===== config.mk =====
export PLATFORM = asap7
export DESIGN_NAME = mem_lsu_stage
export DESIGN_NICKNAME = d
export VERILOG_FILES = /design/src/rtl/mem_lsu_stage.sv
export SDC_FILE = /design/constraint.sdc
export NUM_CORES = 1
export LEC_CHECK = 0
export ABC_AREA = 1
export BUFFER_PORTS_ARGS = -buffer_cell BUFx2_ASAP7_75t_R
export CORE_ASPECT_RATIO = 1.1
export CORE_UTILIZATION = 44
export CORNER = BC
export CTS_BUF_LIST = BUFx16f_ASAP7_75t_R
export CTS_CLUSTER_SIZE = 25
export DETAILED_ROUTE_END_ITERATION = 8
export GPL_TIMING_DRIVEN = 0
export PLACE_DENSITY = 0.7
export SYNTH_ARGS = -nofsm -noshare
export SYNTH_HDL_FRONTEND = slang
export SYNTH_SLANG_ARGS = --single-unit

===== constraint.sdc =====
# times in ps, capacitances in fF
create_clock -name clk -period 200 [get_ports clk]
set_clock_uncertainty 5 [all_clocks]
set_input_delay 10 -clock clk [delete_from_list [all_inputs] [get_ports clk]]
set_output_delay 10 -clock clk [all_outputs]
set_load 0.5 [all_outputs]

===== src/rtl/mem_lsu_stage.sv =====
// Memory stage: LOAD/STORE over a req/gnt/rvalid port, link-address forwarding for AUIPC/JAL/JALR.
// Optional macro MEM_MISALIGN_TRAP_EN: misaligned accesses skip memory and report misalign_o.
module mem_lsu_stage #(
  parameter int XLEN = 32
) (
  input  logic              clk,
  input  logic              rst_i,
  input  logic              valid_i,
  output logic              ack_o,
  input  logic [31:0]       instr_i,
  input  logic [XLEN-1:0]   result_i,
  input  logic [XLEN-1:0]   rs2_i,
  input  logic [XLEN-1:0]   pc_i,
  output logic              mem_req_o,
  input  logic              mem_gnt_i,
  output logic [XLEN-1:0]   mem_addr_o,
  output logic              mem_we_o,
  output logic [XLEN/8-1:0] mem_be_o,
  output logic [XLEN-1:0]   mem_wdata_o,
  input  logic              mem_rvalid_i,
  input  logic [XLEN-1:0]   mem_rdata_i,
  input  logic              ack_i,
  output logic              valid_o,
  output logic [31:0]       instr_o,
  output logic [XLEN-1:0]   data_o,
  output logic              misalign_o
);
  localparam int NB   = XLEN / 8;
  localparam int OFFW = $clog2(NB);

`ifdef MEM_MISALIGN_TRAP_EN
  localparam bit TRAP_EN = 1'b1;
`else
  localparam bit TRAP_EN = 1'b0;
`endif

  localparam logic [6:0] OP_LOAD  = 7'b0000011;
  localparam logic [6:0] OP_STORE = 7'b0100011;
  localparam logic [6:0] OP_AUIPC = 7'b0010111;
  localparam logic [6:0] OP_JAL   = 7'b1101111;
  localparam logic [6:0] OP_JALR  = 7'b1100111;

  typedef enum logic [1:0] {S_IDLE, S_REQ, S_WAIT, S_DONE} state_t;

  state_t            state_q, state_d;
  logic              req_q, req_d, we_q, we_d;
  logic [NB-1:0]     be_q, be_d;
  logic [XLEN-1:0]   addr_q, addr_d, wdata_q, wdata_d, hold_q, hold_d;
  logic [OFFW-1:0]   off_q, off_d;
  logic [1:0]        size_q, size_d;
  logic              uns_q, uns_d, cmis_q, cmis_d;
  logic [31:0]       cinstr_q, cinstr_d, instr_q, instr_d;
  logic              valid_q, valid_d, mis_q, mis_d;
  logic [XLEN-1:0]   data_q, data_d;

  logic [6:0]        opcode;
  logic [2:0]        funct3, amask;
  logic [1:0]        sz_in;
  logic [OFFW-1:0]   off_raw, off_in;
  logic              is_mem, is_link, mis_in, out_free;
  logic [NB-1:0]     bmask;
  logic [XLEN-1:0]   wdata_in, rshift, ext;

  // Decode of the instruction currently offered by EX.
  always_comb begin
    opcode  = instr_i[6:0];
    funct3  = instr_i[14:12];
    is_mem  = (opcode == OP_LOAD) || (opcode == OP_STORE);
    is_link = (opcode == OP_AUIPC) || (opcode == OP_JAL) || (opcode == OP_JALR);
    sz_in   = funct3[1:0];
    if (XLEN == 32 && sz_in == 2'd3) sz_in = 2'd2;
    case (sz_in)
      2'd0:    begin amask = 3'd0; bmask = NB'(1);  wdata_in = {NB{rs2_i[7:0]}};     end
      2'd1:    begin amask = 3'd1; bmask = NB'(3);  wdata_in = {(NB/2){rs2_i[15:0]}}; end
      2'd2:    begin amask = 3'd3; bmask = NB'(15); wdata_in = {(NB/4){rs2_i[31:0]}}; end
      default: begin amask = 3'd7; bmask = '1;      wdata_in = rs2_i;                 end
    endcase
    off_raw = result_i[OFFW-1:0];
    mis_in  = TRAP_EN && ((off_raw & OFFW'(amask)) != '0);
    off_in  = TRAP_EN ? off_raw : (off_raw & ~OFFW'(amask));
  end

  // Lane extraction and extension of returning load data.
  always_comb begin
    rshift = mem_rdata_i >> {off_q, 3'b000};
    case (size_q)
      2'd0:    ext = uns_q ? XLEN'(rshift[7:0])  : XLEN'($signed(rshift[7:0]));
      2'd1:    ext = uns_q ? XLEN'(rshift[15:0]) : XLEN'($signed(rshift[15:0]));
      2'd2:    ext = uns_q ? XLEN'(rshift[31:0]) : XLEN'($signed(rshift[31:0]));
      default: ext = rshift;
    endcase
  end

  assign out_free = !valid_q || ack_i;

  always_comb begin
    state_d  = state_q;  req_d   = req_q;   we_d    = we_q;    be_d    = be_q;
    addr_d   = addr_q;   wdata_d = wdata_q; hold_d  = hold_q;  off_d   = off_q;
    size_d   = size_q;   uns_d   = uns_q;   cmis_d  = cmis_q;  cinstr_d = cinstr_q;
    valid_d  = valid_q;  instr_d = instr_q; data_d  = data_q;  mis_d   = mis_q;
    ack_o    = 1'b0;
    if (ack_i) valid_d = 1'b0;
    case (state_q)
      S_IDLE: begin
        if (valid_i && is_mem) begin
          // Memory ops are captured even under back-pressure; DONE waits for space.
          ack_o    = 1'b1;
          cinstr_d = instr_i;
          off_d    = off_in;
          size_d   = sz_in;
          uns_d    = funct3[2];
          hold_d   = result_i;
          we_d     = (opcode == OP_STORE);
          be_d     = bmask << off_in;
          addr_d   = {result_i[XLEN-1:OFFW], {OFFW{1'b0}}};
          wdata_d  = wdata_in;
          cmis_d   = mis_in;
          if (mis_in) begin
            state_d = S_DONE;
          end else begin
            req_d   = 1'b1;
            state_d = S_REQ;
          end
        end else if (valid_i && out_free) begin
          ack_o   = 1'b1;
          valid_d = 1'b1;
          instr_d = instr_i;
          data_d  = is_link ? (pc_i + XLEN'(4)) : result_i;
          mis_d   = 1'b0;
        end
      end
      S_REQ: begin
        if (mem_gnt_i) begin
          req_d   = 1'b0;
          state_d = we_q ? S_DONE : S_WAIT;
        end
      end
      S_WAIT: begin
        if (mem_rvalid_i) begin
          hold_d  = ext;
          state_d = S_DONE;
        end
      end
      S_DONE: begin
        if (out_free) begin
          valid_d = 1'b1;
          instr_d = cinstr_q;
          data_d  = hold_q;
          mis_d   = cmis_q;
          state_d = S_IDLE;
        end
      end
      default: state_d = S_IDLE;
    endcase
  end

  always_ff @(posedge clk) begin
    if (rst_i) begin
      state_q  <= S_IDLE; req_q   <= 1'b0; we_q    <= 1'b0; be_q   <= '0;
      addr_q   <= '0;     wdata_q <= '0;   hold_q  <= '0;   off_q  <= '0;
      size_q   <= '0;     uns_q   <= 1'b0; cmis_q  <= 1'b0; cinstr_q <= '0;
      valid_q  <= 1'b0;   instr_q <= '0;   data_q  <= '0;   mis_q  <= 1'b0;
    end else begin
      state_q  <= state_d; req_q   <= req_d;   we_q    <= we_d;    be_q   <= be_d;
      addr_q   <= addr_d;  wdata_q <= wdata_d; hold_q  <= hold_d;  off_q  <= off_d;
      size_q   <= size_d;  uns_q   <= uns_d;   cmis_q  <= cmis_d;  cinstr_q <= cinstr_d;
      valid_q  <= valid_d; instr_q <= instr_d; data_q  <= data_d;  mis_q  <= mis_d;
    end
  end

  assign mem_req_o   = req_q;
  assign mem_we_o    = we_q;
  assign mem_be_o    = be_q;
  assign mem_addr_o  = addr_q;
  assign mem_wdata_o = wdata_q;
  assign valid_o     = valid_q;
  assign instr_o     = instr_q;
  assign data_o      = data_q;
  assign misalign_o  = mis_q;
endmodule


Word level (Yosys, flattened, before mapping) --
Index checks and enable logic that the tools add are counted.
Cells by class: reduce and logical (&&, ||, !) cells 18, muxes and demuxes 40, bitwise logic cells 2, equal/unequal tests 18, $add $sub $neg 1, shift operators 2
Operator list (number):
- $mux 32 | 11
- $pmux 32 s2 | 5
- $add 32x3->32 const B | 1
- $shr 32x5->32 | 1
- $eq 7x7->1 const B | 2
- $mux 1 | 13
- $ne 2x2->1 const B | 6
- $mux 2 | 5
- $eq 2x2->1 const B | 4
- $pmux 2 s4 | 1
- $pmux 4 s2 | 1
- $reduce_and 4->1 | 2
- $eq 7x2->1 const B | 1
- $eq 7x5->1 const B | 1
- $eq 7x6->1 const B | 1
- $eq 2x1->1 const B | 3
- $logic_not 2->1 | 3
- $pmux 1 s2 | 3
- $pmux 2 s3 | 1
- $reduce_and 3->1 | 2
- $reduce_bool 2->1 | 3
- $logic_or 1x1->1 | 4
- $shl 4x2->4 | 1
- $and 2x2->2 | 1
- 4 further kinds | 5
Word-level totals: word-level logic and storage cells 96, output and inout port bits 137, input port bits 166, flip-flop bits (word level) 205

Longest topological paths before layout --
Gate-level depths: netlist of the first run.
depth in word-level cells 7, gate-level depth with buffers 10, gate-level depth less buffers 9

Worst setup path before layout of the first run --
No wires, ideal clock.
path kind flip-flop to flip-flop, start register state_q[1], end register addr_q[30] (netlist: mem_addr_o[30]), required time 179.9 ps, period minus slack after synthesis 210.0 ps, path slack -10.0 ps, cell stages (with the launch flop) 8, arrival 190.0 ps, library setup time 15.1 ps, path buffers 2, path through DFFHQNx1 > AND2x4 > NAND2x2 > NOR3x2 > INVx2 > BUFx3 > BUFx3 > OA21x2
Between the ends: word-level cells in the longest chain between the ends 2
Ends and longest elaborated chain:
- from (decl) | line 45 | state_t state_q, state_d;
- from (signal assigned) | line 159 | state_q <= S_IDLE; req_q <= 1'b0; we_q <= 1'b0; be_q <= '0;
- from (signal assigned) | line 164 | state_q <= state_d; req_q <= req_d; we_q <= we_d; be_q <= be_d;
- $logic_not 2->1 | line 103 | case (state_q)
- $reduce_and 2->1 (no line)
- to (signal assigned) | line 160 | addr_q <= '0; wdata_q <= '0; hold_q <= '0; off_q <= '0;
- to (signal assigned) | line 165 | addr_q <= addr_d; wdata_q <= wdata_d; hold_q <= hold_d; off_q <= off_d;
- to (decl) | line 48 | logic [XLEN-1:0] addr_q, addr_d, wdata_q, wdata_d, hold_q, hold_d;
Every way passes these cells. A chain may end at the register's enable or synchronous reset.

Worst setup path after layout of the first run --
start register state_q[1], end register hold_q[15]
Between the ends: word-level cells in the longest chain between the ends 3, elaborated cells between the ends (all ways) 7, classes of those cells eq/ne: 3; mux: 1; reduce/logical: 3
Ends and longest elaborated chain (line):
- $eq 2x2->1 / $logic_not 2->1 (equally long branches) | 103
- $ne 2x2->1 (no line) / $reduce_bool 2->1 (equally long branches)
- $reduce_and 3->1 (no line)
- to (signal assigned) | 160
- to (signal assigned) | 165
- to (decl) | 48
Parallel ways exist; a longest one is shown, timed or not.

==> flow_summary.toml, run 1 <==
[power]
leakagePower_nw = 166
ir_worst_vdd_uv = 10500
power.density_nw_per_um2 = 20000

[floorplan]
rows = 77
die_area_um2 = 486
coreArea_um2 = 396
die_height_um = 23.0
die_width_um = 21.1
boundaryPins = 303
start_util_pct = 44.6

[layout]
drive_gt1_share_pct = 51.2
area_delta_synth_final_pct = 39.3
nets = 2378
antenna_cells = 0
final_cells = 2372

[sta]
tightest_slew_ps = 79.7
rsz0062_at_grt = "true"
maxSlewHeadroom_pct = 75.1
finalCriticalPeriod_ps = 213
max_freq_ghz = 4.68
fin_crit_sh_pct = 107
slew_viol_final = 0
setup_viol_count_final = 151
setup_slack_ps = -13.5
hold_violations = 0

[route]
drtPass1Iterations = 4
via_per_inst = 6.93
drt_wl_total_mm = 5.66
vias = 16445
final_antenna_net_count = 0
drt-initial-drc-count = 233
wl_per_cell_um = 2.39
drc = 0

[worst_setup_path]
worst-path-max-fanout = 6
cp.required_ps = 244
reg2reg_slack_ps = -13
cp-start-kind = "flip-flop"
cp.arrival_ps = 258
crit_type = "flip-flop to flip-flop"
end_kind = "flip-flop"
r2r_cells = 9

[synthesis]
synth_async_sr_flop_share_pct = 0
synth_top_area_share_pct = 33.4
ys_warn_count = 1
yosysUniqueCellTypes = 30
synth_cells = 1494
netlist_top_cells_count = "211 x INVx1, 202 x DFFHQNx1, 196 x OA21x2"
synthesis.area_um2 = 177
ys_seq_area_share_pct = 33.4
yosysTopAreaCell = "DFFHQNx1"
ys_seq_elements = 202
synth_ff_type = "DFFHQNx1"
postSynthAreaPerCell_um2 = 0.118
yosys.cell_count.top_type = "INVx1"
yosys-top-cells-area = "DFFHQNx1 33%, OA21x2 11%, AO21x1 9.1%, AOI21x1 8.2%, NAND2x1 6.9%"

[clock_tree]
max-clock-path-buffers = 3
cts_max_level = 1
root_buffer = "BUFx16f"
clk_pin_slew_worst_paths_ps = 16
numClockSinks = 202
cts_buffers = 13
cts_tree = "done"
clk_latency_ps = 53

[placement]
dp_cells = 1945
hpwl_mm = 4.15
gp_congestion = 0.618
pre_cts_slack_ps = -39.7
io_buffer_count = 295

[worst_hold_path]
whs_path_depth = 6
min_path_type = "input port to flip-flop"

[global_route]
grt.overflow.total = 0
grt_usage_pct = 13.3
grt_pass1_vias = 15238
grt_pass1_wl_mm = 8.26
grt_max_degree = 26

[run_status]
outcome = "finished with violations"
violations = "negative setup slack"

[run]
cap_violations = 0
flip-flops by register name, indices dropped and copies added, names as in the netlist, 2 cells and up:
register,cells
mem_wdata_o,32
state_q,2
off_q,2
mem_addr_o,30
instr_o,32
hold_q,32
data_o,32
cinstr_q,32
mem_be_o,4
repair_timing:
action | CTS | global route
hold buffers | 348 | 0
pin swaps | 12 | 26
hold endpoints to repair | 193 | 0
cloned | 5 | 15
setup buffers | 23 | 19
gates resized for setup | 76 | 92
setup endpoints to repair | 200 | 191
layout by cell type (no fill, tap or decap), types with 2 or more instances in the layout:
master | Yosys | routed
BUFx16f | 0 | 15
INVx6 | 0 | 2
AOI21x1 | 124 | 124
AND2x2 | 38 | 38
AOI211x1 | 19 | 19
INVx3 | 0 | 4
NAND2x2 | 4 | 9
NOR2x2 | 3 | 4
DFFHQNx2 | 0 | 2
AND3x1 | 14 | 14
BUFx4 | 0 | 2
BUFx4f | 1 | 8
OA21x2 | 196 | 196
NAND3x1 | 21 | 21
BUFx2 | 91 | 708
INVx2 | 6 | 5
XNOR2x2 | 9 | 9
BUFx12f | 0 | 22
NAND2x1 | 140 | 135
OAI21x1 | 38 | 38
DFFHQNx1 | 202 | 200
BUFx6f | 2 | 40
INVx1 | 211 | 210
XOR2x2 | 4 | 4
OA211x2 | 33 | 33
AO21x1 | 184 | 183
TIELOx1 | 1 | 3
NOR2x1 | 101 | 100
OAI22x1 | 32 | 32
BUFx3 | 14 | 28
worst paths after layout:
kind,startpoint,to
worst max register to register,state_q[1],hold_q[15]
worst min-delay path,pc_i[9],data_o[9]
worst max-delay path,state_q[1],hold_q[15]
worst min register to register,mem_wdata_o[11],mem_wdata_o[11]
cells by family after synthesis:
family,synth area share (%)
AOI/OAI and AO/OA,37.8
xor gates and xnor gates,1.18
buffers and inverters,10.1
DFF,33.4
other,0.0248
and+or+nand+nor,17.5
worst max-delay path, stage by stage (launching register included):
cell and delay, ps:
DFFHQNx2 49, AND2x4 20, NAND2x2 12, NOR3x2 21, BUFx3 20, AOI21x1 16, BUFx3 23, BUFx6f 16
AO21x1 16, AOI21x1 7
area by class of cell:
type	count	area, um2
multi-input combinational	966	100
tie	3	0.131
timing repair inverter	1	0.117
sequential	202	58.9
tap	154	4.49
buffer	104	11.6
clock inverter	6	0.744
fill	2015	150
inverter	217	9.72
clock buffer	15	4.81
timing repair buffer	704	55.2
through the flow:
| stage | TNS, ps | instance area, um2 | power, W | hold slack, ps | util [%] |
|---|---|---|---|---|---|
| 5_1_grt | -1974 | 246 | 0.00504 | 2.91 | 62.1 |
| 4_1_cts | -637 | 239 | 0.00483 | 0.153 | 60.2 |
| 3_5_place_dp | -5047 | 203 | 0.00333 | 23.6 | 51.2 |
| 2_1_floorplan | -137 | 177 | 0.00294 | 10.6 | - |
| 3_3_place_gp | -4626 | 203 | 0.00333 | 23.5 | 51.2 |
| 6_report | -1118 | 246 | 0.00492 | 2.81 | 62.1 |
metal layers:
metal | part of all wire [%] | vias to the layer above | GRT usage [%] | routed length, um
M1 | - | 6345 | - | -
M2 | 35 | 8680 | 29.4 | 1970
M3 | 51 | 1219 | 28.9 | 2870
M4 | 11 | 201 | 3.24 | 615
M5 | 3.6 | 0 | 2.87 | 201
M6 | 0 | 0 | 0 | 0
M7 | 0 | - | 0 | 0
report_power, final:
| part | total, W | leakage (nW) | switching, W | internal [W] |
|---|---|---|---|---|
| sequential | 0.00188 | 33.2 | 0.0000688 | 0.00181 |
| clock | 0.00131 | 5.34 | 0.000606 | 0.000707 |
| combinational | 0.00172 | 128 | 0.000841 | 0.000881 |
| total | 0.00492 | 166 | 0.00152 | 0.00340 |
No activity file was read; power rests on OpenSTA's default activity.
==> run 2, diff against run 1 <==
Settings changed: CORE_ASPECT_RATIO 1.1 to 0.8.
==> flow_summary.toml, run 2 (same netlist as run 1, synthesis figures left out) <==
[run_status]
outcome = "finished with violations"
violations = "negative setup slack"

[worst_setup_path]
r2r_start = "state_q[0]"
worst-path-max-fanout = 8
cp-start-kind = "flip-flop"
cp.arrival_ps = 249
crit_type = "flip-flop to flip-flop"
crit_start = "state_q[0]"
end_kind = "flip-flop"
cp.required_ps = 237

[floorplan]
start_util_pct = 44.3
rows = 66
die_area_um2 = 486
boundaryPins = 303
die_width_um = 24.4
coreArea_um2 = 398
die_height_um = 19.9

[layout]
nets = 2346
final_cell_mix = "702 x BUFx2, 210 x INVx1, 200 x DFFHQNx1"
antenna_cells = 0
final_cells = 2318
final_util_pct = 60.5
area_delta_synth_final_pct = 36.5
design_area_um2 = 241
layout_commonest_cell = "BUFx2"
drive_gt1_share_pct = 50.4

[clock_tree]
numClockSinks = 202
clk_pin_slew_worst_paths_ps = 21
max-clock-path-buffers = 3
cts_max_level = 1
clk_latency_ps = 54
cts_buffers = 13
cts_tree = "done"
root_buffer = "BUFx16f"

[power]
power.density_nw_per_um2 = 20100
leakagePower_nw = 159
clock_power_share_pct = 25.7
internal-power_w = 0.00335
ir_worst_vdd_uv = 9020
p_seq_share_pct = 38.9
switching_share_pct = 30.9
switching_power_w = 0.00150
comb_power_share_pct = 35.4

[placement]
gp_congestion = 0.629
place_area_um2 = 202
pre_cts_slack_ps = -38.3
io_buffer_count = 295
dp_cells = 1923
hpwl_mm = 4.21

[sta]
slew_viol_final = 0
rsz0062_at_grt = "true"
timing.hold.ws_ps = 0.812
maxSlewHeadroom_pct = 75.5
fin_crit_sh_pct = 106
hold_violations = 0
max_freq_ghz = 4.72
setup_slack_ps = -11.7
setup_viol_count_final = 178
finalCriticalPeriod_ps = 212
tightest_slew_ps = 78.4

[global_route]
grt_max_degree = 25
grt.overflow.total = 0
grt_usage_pct = 13.7
grt_pass1_wl_mm = 8.34
grt_pass1_vias = 15396

[route]
drt_wl_total_mm = 5.69
drc = 0
vias = 16788
routed-wl-m4_um = 705
drtPass1Iterations = 4
wl_m3_mm = 2.58
final_antenna_net_count = 0
via_per_inst = 7.24
drt-initial-drc-count = 254
wl_m2_mm = 2.10
wl_per_cell_um = 2.45

[worst_hold_path]
min_path_type = "input port to flip-flop"
holdCritStartpoint = "mem_gnt_i"

[run]
cap_violations = 0
-- run 2: changes by cell type in the layout (fill, tap and decap cells not counted), moves of 2 or more --
cell and change:
BUFx2 -6, BUFx3 -5, BUFx4 -2, BUFx6f -19, INVx2 +2, NAND2x1 +2, NAND2x2 -2
-- run 2: through the flow --
stage | TNS, ps | power (W)
floorplan | -137 | 0.00294
global placement | -4907 | 0.00333
detailed placement | -4884 | 0.00334
CTS | -77.6 | 0.00480
global route | -1642 | 0.00496
finish | -1159 | 0.00485
-- run 2: power by group through the flow --
stage	combinational [W]	clock, W	sequential (W)
after floorplan	0.00101	0	0.00193
after global placement	0.00140	0	0.00194
after detailed placement	0.00140	0	0.00194
after CTS	0.00166	0.00125	0.00189
after global routing	0.00178	0.00129	0.00189
final	0.00171	0.00125	0.00189
-- run 2: final timing paths --
check / endpoint / slack [ps] / cells past startpoint
min: mem_req_o / 0.8 / 5
min reg2reg: mem_wdata_o[10] / 31 / 1
max: mem_wdata_o[16] / -12 / 8
max reg2reg: mem_wdata_o[16] / -12 / 8
-- run 2: routing by layer --
layer	track usage (%)	part of all wire, %	vias to the layer above
M6	0	0	0
M1	-	-	6282
M4	3.50	12	253
M2	32.6	37	8947
M5	3.74	5.2	0
M7	0	0	-
M3	26.9	45	1306
-- run 2: final cells by class --
type / count / area, um2
Inverter: 217 / 9.70
Clock buffer: 14 / 4.49
Tie cell: 3 / 0.131
Clock inverter: 7 / 0.758
Timing Repair inverter: 1 / 0.0875
Sequential cell: 202 / 58.9
Multi-Input combinational cell: 966 / 100
Timing Repair Buffer: 670 / 50.9
Fill cell: 2037 / 157
Tap cell: 132 / 3.85
Buffer: 106 / 12.2
-- run 2: critical path, cell delays in order (launching register included) --
cell and delay [ps]:
DFFHQNx2 51, AND2x4 21, NAND2x2 12, NOR3x2 20, BUFx6f 22, BUFx12f 18, BUFx12f 15, AO21x1 17
AOI21x1 9
-- run 2: timing repair --
action / CTS / global route
setup buffers: 17 / 7
hold endpoints to repair: 192 / 0
gates cloned: 4 / 7
pin swaps: 18 / 39
resized for setup: 67 / 65
hold buffers: 342 / 0
setup endpoints to repair: 201 / 198
==> run 3, diff against run 2 <==
Settings changed: CELL_PAD_IN_SITES_DETAIL_PLACEMENT set to 1, CELL_PAD_IN_SITES_GLOBAL_PLACEMENT set to 2, CORE_UTILIZATION 44 to 31, PLACE_DENSITY 0.7 to not set, PLACE_DENSITY_LB_ADDON set to 0.1.
==> flow_summary.toml, run 3 (same netlist as run 1, synthesis figures left out) <==
[run_status]
outcome = "finished with violations"
violations = "negative setup slack"

[placement]
gp_congestion = 0.569
io_buffer_count = 295
hpwl_mm = 4.86
place_area_um2 = 204
pre_cts_slack_ps = -34.5

[route]
drt_wl_total_mm = 6.41
drtPass1Iterations = 3
drt-initial-drc-count = 223
wl_m2_mm = 2.71
drc = 0
vias = 16247
final_antenna_net_count = 0
via_per_inst = 6.72
routed-wl-m4_um = 375
wl_per_cell_um = 2.65
wl_m3_mm = 3.06

[layout]
drive_gt1_share_pct = 51.6
nets = 2379
multi_input_area_um2 = 101
antenna_cells = 0
layout_commonest_cell = "BUFx2"
final_cell_mix = "732 x BUFx2, 211 x INVx1, 200 x DFFHQNx1"
regArea_um2 = 58.9
final.fill_count = 3927
area_delta_synth_final_pct = 39.1
final_util_pct = 43.8
design_area_um2 = 246

[global_route]
grt_max_degree = 25
grt_use_m2_pct = 26.0
grt_pass1_vias = 16003
grt.overflow.total = 0
busiest_layer = "M2"
grt_pass1_wl_mm = 9.30
grt_util_m4_pct = 2.64
grtUsagem3_pct = 23.4
grt_usage_pct = 11.3

[sta]
max_freq_ghz = 4.70
setup_viol_count_final = 131
maxSlewHeadroom_pct = 71.4
setup_tns_ps = -813
finalCriticalPeriod_ps = 213
hold_violations = 0
rsz0062_at_grt = "true"
fin_crit_sh_pct = 106
slew_viol_final = 0
tightest_slew_ps = 91.5
setup_slack_ps = -12.6

[power]
ir_worst_vdd_uv = 8770
power.density_nw_per_um2 = 20800
leakagePower_nw = 158
finalPower_w = 0.00511

[floorplan]
start_util_pct = 31.5
coreArea_um2 = 561
die_width_um = 28.7
die_area_um2 = 670
rows = 78
boundaryPins = 303
die_height_um = 23.3

[clock_tree]
cts_max_level = 1
clk_latency_ps = 57
numClockSinks = 202
max-clock-path-buffers = 3
clk_pin_slew_worst_paths_ps = 21
cts_buffers = 14
root_buffer = "BUFx16f"
cts_tree = "done"

[worst_setup_path]
cp.arrival_ps = 253
r2r_cells = 7
worst-path-max-fanout = 10
cp-start-kind = "flip-flop"
crit_type = "flip-flop to flip-flop"
end_kind = "flip-flop"
cp.required_ps = 240

[worst_hold_path]
whs_path_depth = 5
min_path_type = "input port to flip-flop"

[run]
cap_violations = 0
## run 3: cell types whose count changed in the layout (fill, tap and decap cells not counted), sizes merged
cell,previous run,this run
CKINVDC,1,2
INV,224,222
NOR3,1,2
BUF,790,824
## run 3: final timing paths
kind              startpoint              end  slack (ps)
min reg2reg  mem_wdata_o[15]  mem_wdata_o[15]          31
max reg2reg       state_q[1]   mem_addr_o[24]         -13
min                  pc_i[5]        data_o[6]           1
max               state_q[1]   mem_addr_o[24]         -13
## run 3: through the flow
stage | hold slack [ps] | cells
after floorplan | 10.6 | 1496
after global placement | 23.7 | 1987
after detailed placement | 23.8 | 1987
after CTS | 0.0184 | 2412
after global routing | 0.573 | 2416
final | 1.28 | 2416
## run 3: cell type report
type / count / area share [%]
multi-input combinational: 967 / 41.1
sequential: 202 / 24.0
timing repair buffer: 704 / 21.7
buffer: 104 / 4.43
inverter: 217 / 3.95
tap: 196 / 2.33
clock buffer: 16 / 2.09
clock inverter: 7 / 0.421
tie: 3 / 0.0534
## run 3: routing by layer
layer,share of wire (%),up-vias
M2,42,9017
M4,5.8,216
M3,48,665
M7,0,-
M6,0,0
M1,-,6349
M5,4.2,0
## run 3: what timing repair did
| item | 4_1_cts | 5_1_grt |
|---|---|---|
| pin swaps | 13 | 47 |
| cloned | 9 | 2 |
| hold endpoints to repair | 193 | 0 |
| setup endpoints to repair | 201 | 194 |
| hold buffers | 374 | 0 |
| setup buffers | 20 | 7 |
| gates resized for setup | 82 | 49 |
## run 3: power by group
part,leakage (nW),switching (W),internal (W)
Combinational,119,0.000881,0.000942
Sequential,33.2,0.0000709,0.00182
Clock,5.77,0.000642,0.000757
Total,158,0.00159,0.00351
## run 3: worst max-delay path, cell delays in order, from the launching register on
cell and delay, ps:
DFFHQNx2 50, AND2x4 20, NAND2x2 14, NOR3x2 23
INVx3 22, BUFx12f 20, BUFx3 22, OA21x2 19
